==> config.mk <==
export PLATFORM = ihp-sg13g2
export DESIGN_NAME = divisor_circular_seq
export DESIGN_NICKNAME = d
export VERILOG_FILES = /design/src/rtl/divisor_circular_seq.sv
export SDC_FILE = /design/constraint.sdc
export NUM_CORES = 1
export LEC_CHECK = 0
export ABC_AREA = 1
export BUFFER_PORTS_ARGS = -buffer_cell sg13g2_buf_2
export CAP_MARGIN = 20
export CORE_MARGIN = 24
export CORE_UTILIZATION = 50
export DETAILED_ROUTE_END_ITERATION = 10
export PLACE_DENSITY = 0.73
export SLEW_MARGIN = 20
export SYNTH_ARGS = -nofsm -noshare
export SYNTH_HDL_FRONTEND = slang
export SYNTH_SLANG_ARGS = --single-unit
export TNS_END_PERCENT = 100
==> constraint.sdc <==
create_clock -name clk -period 1.5 [get_ports clk]
set_input_delay 0.15 -clock clk [delete_from_list [all_inputs] [get_ports clk]]
set_output_delay 0.15 -clock clk [all_outputs]
set_load 0.02 [all_outputs]
==> src/rtl/divisor_circular_seq.sv <==
// divisor_circular_seq: 4-bit unsigned restoring divider.
// One quotient bit is resolved per clock, MSB first. The results and the
// Z/N/C/V flags are registered once, on the edge that enters DONE.
// A zero divisor spends a single cycle in DIV without iterating and then
// moves straight to DONE with the fixed divide-by-zero result.
module divisor_circular_seq (
  input  logic       clk,
  input  logic       rst_n,
  input  logic       start,
  input  logic [3:0] A,
  input  logic [3:0] B,
  output logic [3:0] Y,
  output logic [3:0] R,
  output logic       Z,
  output logic       N,
  output logic       C,
  output logic       V,
  output logic       busy,
  output logic       done
);

  typedef enum logic [1:0] {
    IDLE = 2'd0,
    DIV  = 2'd1,
    DONE = 2'd2
  } state_t;

  state_t state;
  state_t state_nxt;

  logic [3:0] a_reg;
  logic [3:0] b_reg;
  logic [3:0] rem;
  logic [3:0] quo;
  logic [1:0] cnt;

  logic [1:0] bit_idx;
  logic [4:0] rem_shift;
  logic [4:0] rem_sub;
  logic [4:0] rem_step;
  logic       q_bit;
  logic [3:0] quo_step;
  logic       div_zero;
  logic       last_step;

  assign div_zero  = (b_reg == 4'd0);
  assign last_step = (cnt == 2'd3);
  assign bit_idx   = 2'd3 - cnt;

  // One restoring step: shift in the next dividend bit, then subtract B if it fits.
  always_comb begin
    rem_shift = {rem, a_reg[bit_idx]};
    rem_sub   = rem_shift - {1'b0, b_reg};
    q_bit     = (rem_shift >= {1'b0, b_reg});
    rem_step  = q_bit ? rem_sub : rem_shift;
    quo_step  = {quo[2:0], q_bit};
  end

  // State register; reset aborts any operation in flight.
  always_ff @(posedge clk or negedge rst_n) begin
    if (!rst_n) begin
      state <= IDLE;
    end else begin
      state <= state_nxt;
    end
  end

  // Next-state logic: start only matters in IDLE, DONE always lasts one cycle.
  always_comb begin
    state_nxt = state;
    case (state)
      IDLE: begin
        if (start) begin
          state_nxt = DIV;
        end
      end
      DIV: begin
        if (div_zero || last_step) begin
          state_nxt = DONE;
        end
      end
      DONE: begin
        state_nxt = IDLE;
      end
      default: begin
        state_nxt = IDLE;
      end
    endcase
  end

  // Status outputs decoded directly from the state.
  always_comb begin
    busy = (state != IDLE);
    done = (state == DONE);
  end

  // Operand capture, iteration datapath and result/flag registers.
  always_ff @(posedge clk or negedge rst_n) begin
    if (!rst_n) begin
      a_reg <= 4'd0;
      b_reg <= 4'd0;
      rem   <= 4'd0;
      quo   <= 4'd0;
      cnt   <= 2'd0;
      Y     <= 4'd0;
      R     <= 4'd0;
      Z     <= 1'b0;
      N     <= 1'b0;
      C     <= 1'b0;
      V     <= 1'b0;
    end else begin
      case (state)
        IDLE: begin
          if (start) begin
            a_reg <= A;
            b_reg <= B;
            rem   <= 4'd0;
            quo   <= 4'd0;
            cnt   <= 2'd0;
          end
        end
        DIV: begin
          if (div_zero) begin
            Y <= 4'hF;
            R <= a_reg;
            Z <= 1'b0;
            N <= 1'b1;
            C <= 1'b0;
            V <= 1'b1;
          end else begin
            rem <= rem_step[3:0];
            quo <= quo_step;
            cnt <= cnt + 2'd1;
            if (last_step) begin
              Y <= quo_step;
              R <= rem_step[3:0];
              Z <= (quo_step == 4'd0);
              N <= quo_step[3];
              C <= (rem_step != 5'd0);
              V <= 1'b0;
            end
          end
        end
        default: begin
        end
      endcase
    end
  end

endmodule

==> results of run 1 <==
-- critical path, delay by kind of cell, from the launching register on --
kind | cells | cell delay (ns)
compound gates | 1 | 0.05
buf+inv | 2 | 0.16
simple gates | 15 | 0.90
flops | 1 | 0.22
-- synth_stat cells --
| master | instances |
|---|---|
| sg13g2_nand2b_1 | 2 |
| sg13g2_a22oi_1 | 5 |
| sg13g2_buf_4 | 1 |
| sg13g2_xnor2_1 | 4 |
| sg13g2_nor2_2 | 4 |
| sg13g2_buf_1 | 2 |
| sg13g2_nand2_2 | 9 |
| sg13g2_nand3_1 | 7 |
| sg13g2_a21o_1 | 2 |
| sg13g2_mux2_1 | 4 |
| sg13g2_nor4_2 | 1 |
| sg13g2_inv_2 | 3 |
| sg13g2_dfrbpq_1 | 30 |
| sg13g2_o21ai_1 | 19 |
| sg13g2_nor2_1 | 13 |
| sg13g2_nand4_1 | 1 |
| sg13g2_nor3_1 | 1 |
| sg13g2_xor2_1 | 2 |
| sg13g2_nor2b_2 | 1 |
| sg13g2_nand2_1 | 23 |
| sg13g2_a21oi_1 | 8 |
| sg13g2_inv_1 | 29 |
-- how the worst max path moves through the flow --
stage,start,end,slack [ns],cells after the start
finish,cnt[1],C,0.05,18
global route,cnt[1],R[2],-0.07,15
CTS,cnt[1],C,0.01,18
detailed placement,cnt[1],C,-0.02,18
global placement,cnt[1],C,0.04,18
floorplan,cnt[1],C,0.22,18
-- cell type report --
| cell class | instances | share of cell area [%] |
|---|---|---|
| clock inverter | 2 | 0.341 |
| inverter | 32 | 5.74 |
| sequential | 30 | 46.1 |
| multi-input combinational | 106 | 32.7 |
| clock buffer | 9 | 4.09 |
| timing repair buffer | 42 | 11.1 |
-- through the flow --
step / setup WS (ns) / TNS, ns / hold slack, ns
final: 0.0514 / 0 / 0.109
after detailed placement: -0.0190 / -0.0190 / 0.286
after CTS: 0.0106 / 0 / 0.101
after global routing: -0.0694 / -0.209 / 0.0939
after global placement: 0.0448 / 0 / 0.283
after floorplan: 0.217 / 0 / 0.247
-- layer usage --
metal / up-vias / part of all wire [%] / global-route usage [%]
Metal1: 669 / - / -
Metal2: 559 / 53 / 13.3
Metal3: 29 / 43 / 7.71
Metal4: 0 / 3.8 / 0.0975
Metal5: - / 0 / 0
-- cells by family (layout without fill, tap and decap cells) --
logic type,count (synthesis),after routing,share of synthesized area [%]
buffers and inverters,35,85,7.72
xor gates and xnor gates,6,6,3.22
muxes,4,4,2.69
and+or+nand+nor,62,62,19.9
DFF,30,30,54.4
AOI/OAI and AO/OA,34,34,12.0
-- timing repair --
| action | CTS | global route |
|---|---|---|
| endpoints found under the setup margin | 1 | 8 |
| setup buffers | 1 | 7 |
| resized for setup | 0 | 7 |
| pin swaps | 0 | 6 |
==> flow_summary.json, run 1 <==
{
  "detailedRoute.firstPassIterationCount": 4,
  "place_area_sq_mm": 0.00297,
  "die_w_microns": 122,
  "synth.yosys.warnings": 1,
  "synth_nets": 182,
  "timing.critical_path.slowest_stage_cell": "sg13g2_dfrbpq_2",
  "synthToLayoutAreaGrowth_pct": 18.3,
  "antenna_violations_before_repair": 0,
  "wl_microns": 5060,
  "synth_seq_cells": 30,
  "crit_path_max_incr_delay_ns": 0.22,
  "route.layer.metal2.wl_microns": 2670,
  "global_route_congestion_overflow_total": 0,
  "timing.final.crit_share_pct": 96.6,
  "rsz_0062_raised_after_global_routing": "true",
  "floorplan.die.height_microns": 122,
  "gp_routability_congestion": 0.499,
  "metal3WireLength_microns": 2200,
  "drv_fanout": 0,
  "timing.fmax_mhz": 690,
  "syn-cell-area_sq_mm": 0.00270,
  "mostFrequentLayoutCells": "31 x sg13g2_inv_1, 29 x sg13g2_dfrbpq_1, 24 x sg13g2_buf_2",
  "detail_route.iter0.violations": 49,
  "crit_arrival_ns": 1.55,
  "dp.final_hpwl_microns": 4030,
  "clk_pin_slew_worst_paths_ns": 0.04,
  "startpoint_type": "flip-flop",
  "critPathRequiredTime_ns": 1.60,
  "timing.critical_path.fanout_max": 7,
  "finish.net_count": 232,
  "worstRegToRegCells": 18,
  "leading_cell_type_in_the_layout_fill_and_taps_excluded": "sg13g2_inv_1",
  "finalWorstPathRequiredPeriod_ns": 1.45,
  "drt-wirelength-per-cell_microns": 22.9,
  "timing.rr.start": "cnt[1]",
  "post_route_cells_drive_above_1_share_pct": 26.2,
  "worst-r2r-setup-slack_ns": 0.05,
  "register_area_sq_mm": 0.00147,
  "postSynthCellCount": 171,
  "layout.filler_cells": 256,
  "drt_drc_violations_left": 0,
  "largest_area_contributor_in_the_synthesized_netlist": "sg13g2_dfrbpq_1",
  "maxSlewHeadroom_pct": 89.6,
  "fin_worst_skew_ns": 0.00323,
  "initial_utilization_pct": 54.1,
  "port_buffers": 24,
  "setup_crit_end_kind": "flip-flop",
  "drv_cap": 0,
  "cts_root_buffer": "sg13g2_buf_4",
  "via_count": 1257,
  "finalInstanceArea_sq_mm": 0.00320,
  "min_from": "B[2]",
  "finish.utilization_pct": 63.9,
  "insertion_delay_ns": 0.22,
  "ys_top_cells_by_area": "sg13g2_dfrbpq_1 54%, sg13g2_o21ai_1 6.4%, sg13g2_nand2_1 6.2%",
  "cp_cell_sequence": "inv_4, nand2_2, nor2b_2, nor2_2, nand3_1, nand2_1, nand2_2, nand2_2, nand2_2, nand2_2, nand3_1, buf_4, nor2_2, a21oi_2, nor2_1, nand2_2, nand2_2, nand2_2",
  "drt-vias-per-instance": 5.69,
  "placed_cells": 202,
  "synth.avg_cell_area_sq_um": 15.8,
  "tightestPinTransition_ns": 0.262,
  "worstReg2RegEnd": "C",
  "cts_buffer_depth": 2,
  "crit_path_frequent_cell": "sg13g2_nand2_2",
  "grt_start_max_net_pins": 9,
  "finalMaxSlewViolations": 0,
  "finalNonFillerCells": 221,
  "timing.setup.critical_path_class": "reg2reg",
  "die-area_sq_mm": 0.0148,
  "run_status": "finished, final reports clean",
  "grt_pass1_wl_microns": 7930,
  "global_route.usage.total_pct": 5.11,
  "io_pins": 25,
  "routed-wl-metal4_microns": 192,
  "yosys.area.top_type_share_pct": 54.4,
  "multi_input_area_sq_mm": 0.00104,
  "worstHoldPathCells": 3,
  "ctsHoldBuffers": 0,
  "num_antenna_cells": 0,
  "tritoncts.num_buffers": 9,
  "holdPathEnd": "b_reg[2]",
  "hold_violations": 0,
  "cts.sink_count": 30,
  "grt_pass1_vias": 1283,
  "core_area_sq_mm": 0.00500,
  "synth.distinct_cells": 22,
  "setup_violations": 0,
  "detail-route-antenna-nets": 0,
  "htree_num_levels": 3,
  "cts_tree": "built",
  "floorplan.rows": 18,
  "synth_sequential_area_ratio_pct": 54.4,
  "num_tap_cells": 0,
  "worstHoldPathType": "in2reg"
}
Power of run 1 is not shown: default switching activity piles up to over one toggle a cycle in this logic, so the estimate is an artifact.
==> run 2, diff against run 1 <==
Clock period 1.5 ns to 1.6 ns, I/O delays scaled along.
==> run 2 against run 1 <==
Count of clock-buffer cells in the layout unchanged. Die area unchanged. Routed wire length decreased by 0.18%. Sequential cell count unchanged. Critical path type unchanged.
==> flow_summary.json, run 2 (synthesis results as in run 1) <==
{
  "global_route.usage.total_pct": 5.15,
  "timing.setup.critical_path_class": "reg2reg",
  "holdPathEnd": "b_reg[2]",
  "synthToLayoutAreaGrowth_pct": 16.7,
  "run_status": "finished, final reports clean",
  "drv_fanout": 0,
  "post_route_cells_drive_above_1_share_pct": 24.7,
  "finalNonFillerCells": 219,
  "timing.critical_path.fanout_max": 4,
  "worstHoldPathCells": 3,
  "post-route-worst-setup-slack_ns": 0.0873,
  "min_from": "B[2]",
  "floorplan.rows": 18,
  "dp.final_hpwl_microns": 3980,
  "critPathRequiredTime_ns": 1.70,
  "pwr_density_cell_mw_per_mm2": 1090,
  "worstRegToRegCells": 17,
  "die-area_sq_mm": 0.0148,
  "grt_pass1_vias": 1302,
  "maxSlewHeadroom_pct": 91.3,
  "cts.sink_count": 30,
  "wl_microns": 5050,
  "via_count": 1242,
  "seq_power_share_pct": 48.2,
  "clock_power_share_pct": 11.0,
  "io_pins": 25,
  "leading_cell_type_in_the_layout_fill_and_taps_excluded": "sg13g2_inv_1",
  "drt-wirelength-per-cell_microns": 23.1,
  "detailedRoute.firstPassIterationCount": 4,
  "comb_power_share_pct": 40.9,
  "finalInstanceArea_sq_mm": 0.00315,
  "netSwitchingPower_mw": 1.19,
  "initial_utilization_pct": 54.1,
  "drt_drc_violations_left": 0,
  "clk_pin_slew_worst_paths_ns": 0.04,
  "num_antenna_cells": 0,
  "finalSetupTns_ns": 0,
  "num_tap_cells": 0,
  "worst-r2r-setup-slack_ns": 0.09,
  "placed_cells": 202,
  "timing.final.crit_share_pct": 94.5,
  "startpoint_type": "flip-flop",
  "switching_share_pct": 34.5,
  "floorplan.die.height_microns": 122,
  "cts_tree": "built",
  "hold_violations": 0,
  "detail_route.iter0.violations": 109,
  "htree_num_levels": 3,
  "detail-route-antenna-nets": 0,
  "cts_buffer_depth": 2,
  "drt-vias-per-instance": 5.67,
  "finish.net_count": 230,
  "ctsHoldBuffers": 0,
  "p_total_mw": 3.45,
  "cts_root_buffer": "sg13g2_buf_4",
  "fin_worst_skew_ns": 0.00305,
  "grt_pass1_wl_microns": 7930,
  "tightestPinTransition_ns": 0.217,
  "drv_cap": 0,
  "core_area_sq_mm": 0.00500,
  "hold-worst-slack_ns": 0.117,
  "insertion_delay_ns": 0.22,
  "timing.fmax_mhz": 661,
  "crit_arrival_ns": 1.61,
  "grt_start_max_net_pins": 9,
  "antenna_violations_before_repair": 0,
  "global_route_congestion_overflow_total": 0,
  "finalMaxSlewViolations": 0,
  "port_buffers": 24,
  "gp_routability_congestion": 0.499,
  "mostFrequentLayoutCells": "31 x sg13g2_inv_1, 28 x sg13g2_dfrbpq_1, 25 x sg13g2_buf_2",
  "tritoncts.num_buffers": 9,
  "finalWorstPathRequiredPeriod_ns": 1.51,
  "timing.rr.start": "cnt[1]",
  "place_area_sq_mm": 0.00296,
  "setup_violations": 0,
  "internal_power_mw": 2.26,
  "finish.utilization_pct": 63.1,
  "placement.setup.worst_slack_ns": 0.0360,
  "worstReg2RegEnd": "R[0]",
  "worstHoldPathType": "in2reg",
  "total_leakage_power_nw": 130,
  "setup_crit_end_kind": "flip-flop",
  "die_w_microns": 122,
  "ir_drop_v": 0.00688
}
## run 2: per-layer routing
| metal | wire (microns) | GRT usage [%] | part of all wire (%) | vias to the layer above |
|---|---|---|---|---|
| Metal3 | 2200 | 8.33 | 43 | 44 |
| Metal1 | - | - | - | 662 |
| Metal5 | 0 | 0 | 0 | - |
| Metal4 | 234 | 0 | 4.6 | 0 |
| Metal2 | 2620 | 12.8 | 52 | 536 |
## run 2: worst max path at each step
stage | startpoint | endpoint | slack (ns) | depth (start not counted)
2_1_floorplan | cnt[1] | C | 0.32 | 18
3_5_place_dp | cnt[1] | C | 0.04 | 18
4_1_cts | cnt[1] | C | 0.03 | 18
6_report | cnt[1] | R[0] | 0.09 | 17
5_1_grt | cnt[1] | C | -0.03 | 20
3_3_place_gp | cnt[1] | C | 0.14 | 18
## run 2: timing repair
| action | in CTS | in global routing |
|---|---|---|
| setup buffers | 0 | 6 |
| resized for setup | 0 | 3 |
| endpoints found under the setup margin | 0 | 8 |
## run 2: layout make-up
class	instances	area [sq um]
clock buffers	9	131
clock inverters	2	10.9
fillers	274	1840
inverters	32	180
multi-input cells	106	1020
flip-flops and latches	30	1470
repair buffers	40	336
## run 2: power groups by stage
stage / logic, mW / registers, mW / clock network (mW)
6_report: 1.41 / 1.66 / 0.378
3_3_place_gp: 1.29 / 1.65 / 0
2_1_floorplan: 0.910 / 1.69 / 0
3_5_place_dp: 1.32 / 1.67 / 0
4_1_cts: 1.33 / 1.66 / 0.390
5_1_grt: 1.57 / 1.69 / 0.425
## run 2: critical path, stage by stage, from the launching register on
cell and delay, ns:
sg13g2_dfrbpq_2 0.21, sg13g2_inv_2 0.04, sg13g2_nand2_2 0.04, sg13g2_nor2b_2 0.04
sg13g2_nor2_2 0.05, sg13g2_nand3_1 0.10, sg13g2_nand2_1 0.06, sg13g2_nand2_2 0.06
sg13g2_nand2_2 0.04, sg13g2_nand2_2 0.06, sg13g2_nand2_2 0.04, sg13g2_nand3_1 0.15
sg13g2_buf_1 0.12, sg13g2_buf_1 0.07, sg13g2_nand3_1 0.05, sg13g2_nand2_2 0.08
sg13g2_o21ai_1 0.13, sg13g2_o21ai_1 0.06
(Power assumes the default switching activity.)
==> run 3, diff against run 2 <==
Settings changed: ABC_AREA 1 to not set, SKIP_CTS_REPAIR_TIMING set to 1.
==> run 3 against run 2 <==
Utilization shrank 0.82 points. Power grew 5.8%. Combinational power grew 13%. Synthesized cell count grew 2.3%. Register-to-register slack lost 0.08 ns. Largest cell class unchanged. Final cell count grew 2.7%. Worst hold slack gained 0.021 ns. Sequential cell count is the same. Sequential share of layout area shrank 3.4 points. Critical path depth shrank 7. Cell area grew 7.6%. Sequential power is essentially flat.
==> flow_summary.json, run 3 <==
{
  "rsz_0062_raised_after_global_routing": "true",
  "cts_tree": "built",
  "timing.critical_path.slowest_stage_cell": "sg13g2_mux4_1",
  "post_synth_and_or_nand_nor_area_fraction_pct": 19.9,
  "largest_area_contributor_in_the_synthesized_netlist": "sg13g2_dfrbpq_1",
  "synth_seq_cells": 30,
  "metal3WireLength_microns": 2460,
  "insertion_delay_ns": 0.22,
  "ir_drop_v": 0.0122,
  "leading_cell_type_in_the_layout_fill_and_taps_excluded": "sg13g2_dfrbpq_1",
  "mostFrequentLayoutCells": "29 x sg13g2_dfrbpq_1, 26 x sg13g2_o21ai_1, 25 x sg13g2_buf_2",
  "crit_path_max_incr_delay_ns": 0.30,
  "finalMaxSlewViolations": 0,
  "synthToLayoutAreaGrowth_pct": 16.8,
  "drv_cap": 0,
  "floorplan.rows": 19,
  "critPathRequiredTime_ns": 1.67,
  "layout.filler_cells": 296,
  "largest_family_of_logic_cells_by_synthesized_area": "simple AND/OR/NAND/NOR gates",
  "postSynthCellCount": 175,
  "htree_num_levels": 3,
  "timing.final.crit_share_pct": 99.8,
  "finish.utilization_pct": 62.3,
  "clk_pin_slew_worst_paths_ns": 0.04,
  "run_status": "finished, final reports clean",
  "io_pins": 25,
  "yosys.area.top_type_share_pct": 50.6,
  "p_total_mw": 3.65,
  "grt_pass1_vias": 1378,
  "cts_root_buffer": "sg13g2_buf_4",
  "fin_worst_skew_ns": 0.00831,
  "grt_pass1_wl_microns": 8890,
  "detail_route.iter0.violations": 169,
  "synth_sequential_area_ratio_pct": 50.6,
  "total_leakage_power_nw": 144,
  "cts.sink_count": 30,
  "synth.yosys.warnings": 1,
  "routed-wl-metal4_microns": 249,
  "synth.area.mux_share_pct": 6.93,
  "tritoncts.num_buffers": 9,
  "worstHoldPathCells": 2,
  "cp_cell_sequence": "mux4_1, o21ai_1, buf_2, buf_1, buf_1, o21ai_1, nand3b_1, nand3_1, a21oi_1, a221oi_1",
  "pwr_density_cell_mw_per_mm2": 1080,
  "route.layer.metal2.wl_microns": 3010,
  "ys_dominant_reg_cell": "sg13g2_dfrbpq_1",
  "finish.net_count": 236,
  "core_area_sq_mm": 0.00545,
  "crit_arrival_ns": 1.67,
  "post_route_cells_drive_above_1_share_pct": 17.3,
  "tightestPinTransition_ns": 0.348,
  "synthMostInstantiatedCell": "sg13g2_dfrbpq_1",
  "detail-route-antenna-nets": 0,
  "antenna_violations_before_repair": 0,
  "synth_nets": 186,
  "worstRegToRegCells": 10,
  "timing.critical_path.fanout_max": 4,
  "global_route_congestion_overflow_total": 0,
  "timing.setup.critical_path_class": "reg2reg",
  "dp.final_hpwl_microns": 4390,
  "via_count": 1397,
  "grt_start_max_net_pins": 9,
  "synth.distinct_cells": 27,
  "maxSlewHeadroom_pct": 86.1,
  "worst-r2r-setup-slack_ns": 0.003,
  "drt-wirelength-per-cell_microns": 25.4,
  "startpoint_type": "flip-flop",
  "num_tap_cells": 0,
  "synth.avg_cell_area_sq_um": 16.6,
  "detailedRoute.firstPassIterationCount": 4,
  "global_route.usage.total_pct": 5.16,
  "drt-vias-per-instance": 6.21,
  "initial_utilization_pct": 53.3,
  "floorplan.die.height_microns": 124,
  "gp_routability_congestion": 0.490,
  "die_w_microns": 124,
  "drt_drc_violations_left": 0,
  "setup_crit_end_kind": "flip-flop",
  "synth-compound-area-share_pct": 14.5,
  "syn-cell-area_sq_mm": 0.00290,
  "synthXorXnorAreaFrac_pct": 2.50,
  "die-area_sq_mm": 0.0154,
  "worstHoldPathType": "in2reg",
  "port_buffers": 24,
  "timing.fmax_mhz": 626,
  "ys_top_cells_by_area": "sg13g2_dfrbpq_1 51%, sg13g2_o21ai_1 8.1%, sg13g2_mux2_1 5.6%",
  "num_antenna_cells": 0,
  "wl_microns": 5720,
  "setup_violations": 0,
  "drv_fanout": 0,
  "finalWorstPathRequiredPeriod_ns": 1.60,
  "hold_violations": 0,
  "finalSetupTns_ns": 0,
  "cts_buffer_depth": 2,
  "synth_top_cells_by_count": "30 x sg13g2_dfrbpq_1, 26 x sg13g2_o21ai_1, 16 x sg13g2_inv_1"
}
run 3: critical path, delay by kind of cell, from the launching register on:
kind	cells	cell delay [ns]
AO/OA/AOI/OAI	4	0.45
multiplexers	1	0.30
buffers and inverters	3	0.29
flip-flops	1	0.21
AND/OR/NAND/NOR	2	0.21
run 3: logic make-up (layout without fill, tap and decap cells):
logic type	count (synthesis)	in the layout
and+or+nand+nor	63	63
AOI/OAI and AO/OA	42	42
xor gates and xnor gates	5	5
muxes	10	10
buffers and inverters	25	75
DFF	30	30
run 3: power by group:
group          switching [mW]  internal (mW)
Sequential              0.191           1.49
Combinational           0.877          0.715
Clock                   0.169          0.209
Total                    1.24           2.41
run 3: layout make-up:
class / count / area (sq um) / area share [%]
Sequential cell: 30 / 1470 / 43.4
Multi-Input combinational cell: 120 / 1280 / 37.8
Timing Repair Buffer: 48 / 410 / 12.1
Clock buffer: 9 / 131 / 3.85
Inverter: 16 / 87.1 / 2.57
Clock inverter: 2 / 10.9 / 0.321
run 3: metal layers:
| metal | global-route usage [%] | part of all wire (%) |
|---|---|---|
| Metal2 | 13.4 | 53 |
| Metal5 | 0 | 0 |
| Metal4 | 0 | 4.4 |
| Metal3 | 7.91 | 43 |
run 3: final timing paths:
check,from,to
worst max register to register,cnt[1],C
max in group asynchronous,rst_n,b_reg[2]
min in group asynchronous,rst_n,rem[3]
worst min register to register,Y[1],Y[1]
worst min-delay path,A[3],a_reg[3]
worst max-delay path,cnt[1],C
run 3: per-stage QoR:
stage | hold slack, ns | cell area [sq um] | std cells | setup WS [ns]
after floorplan | 0.257 | 2900 | 175 | 0.138
after global placement | 0.274 | 3170 | 207 | 0.112
after detailed placement | 0.275 | 3170 | 207 | 0.0530
after CTS | 0.133 | 3310 | 218 | 0.0147
after global routing | 0.119 | 3390 | 225 | -0.0705
final | 0.138 | 3390 | 225 | 0.00285
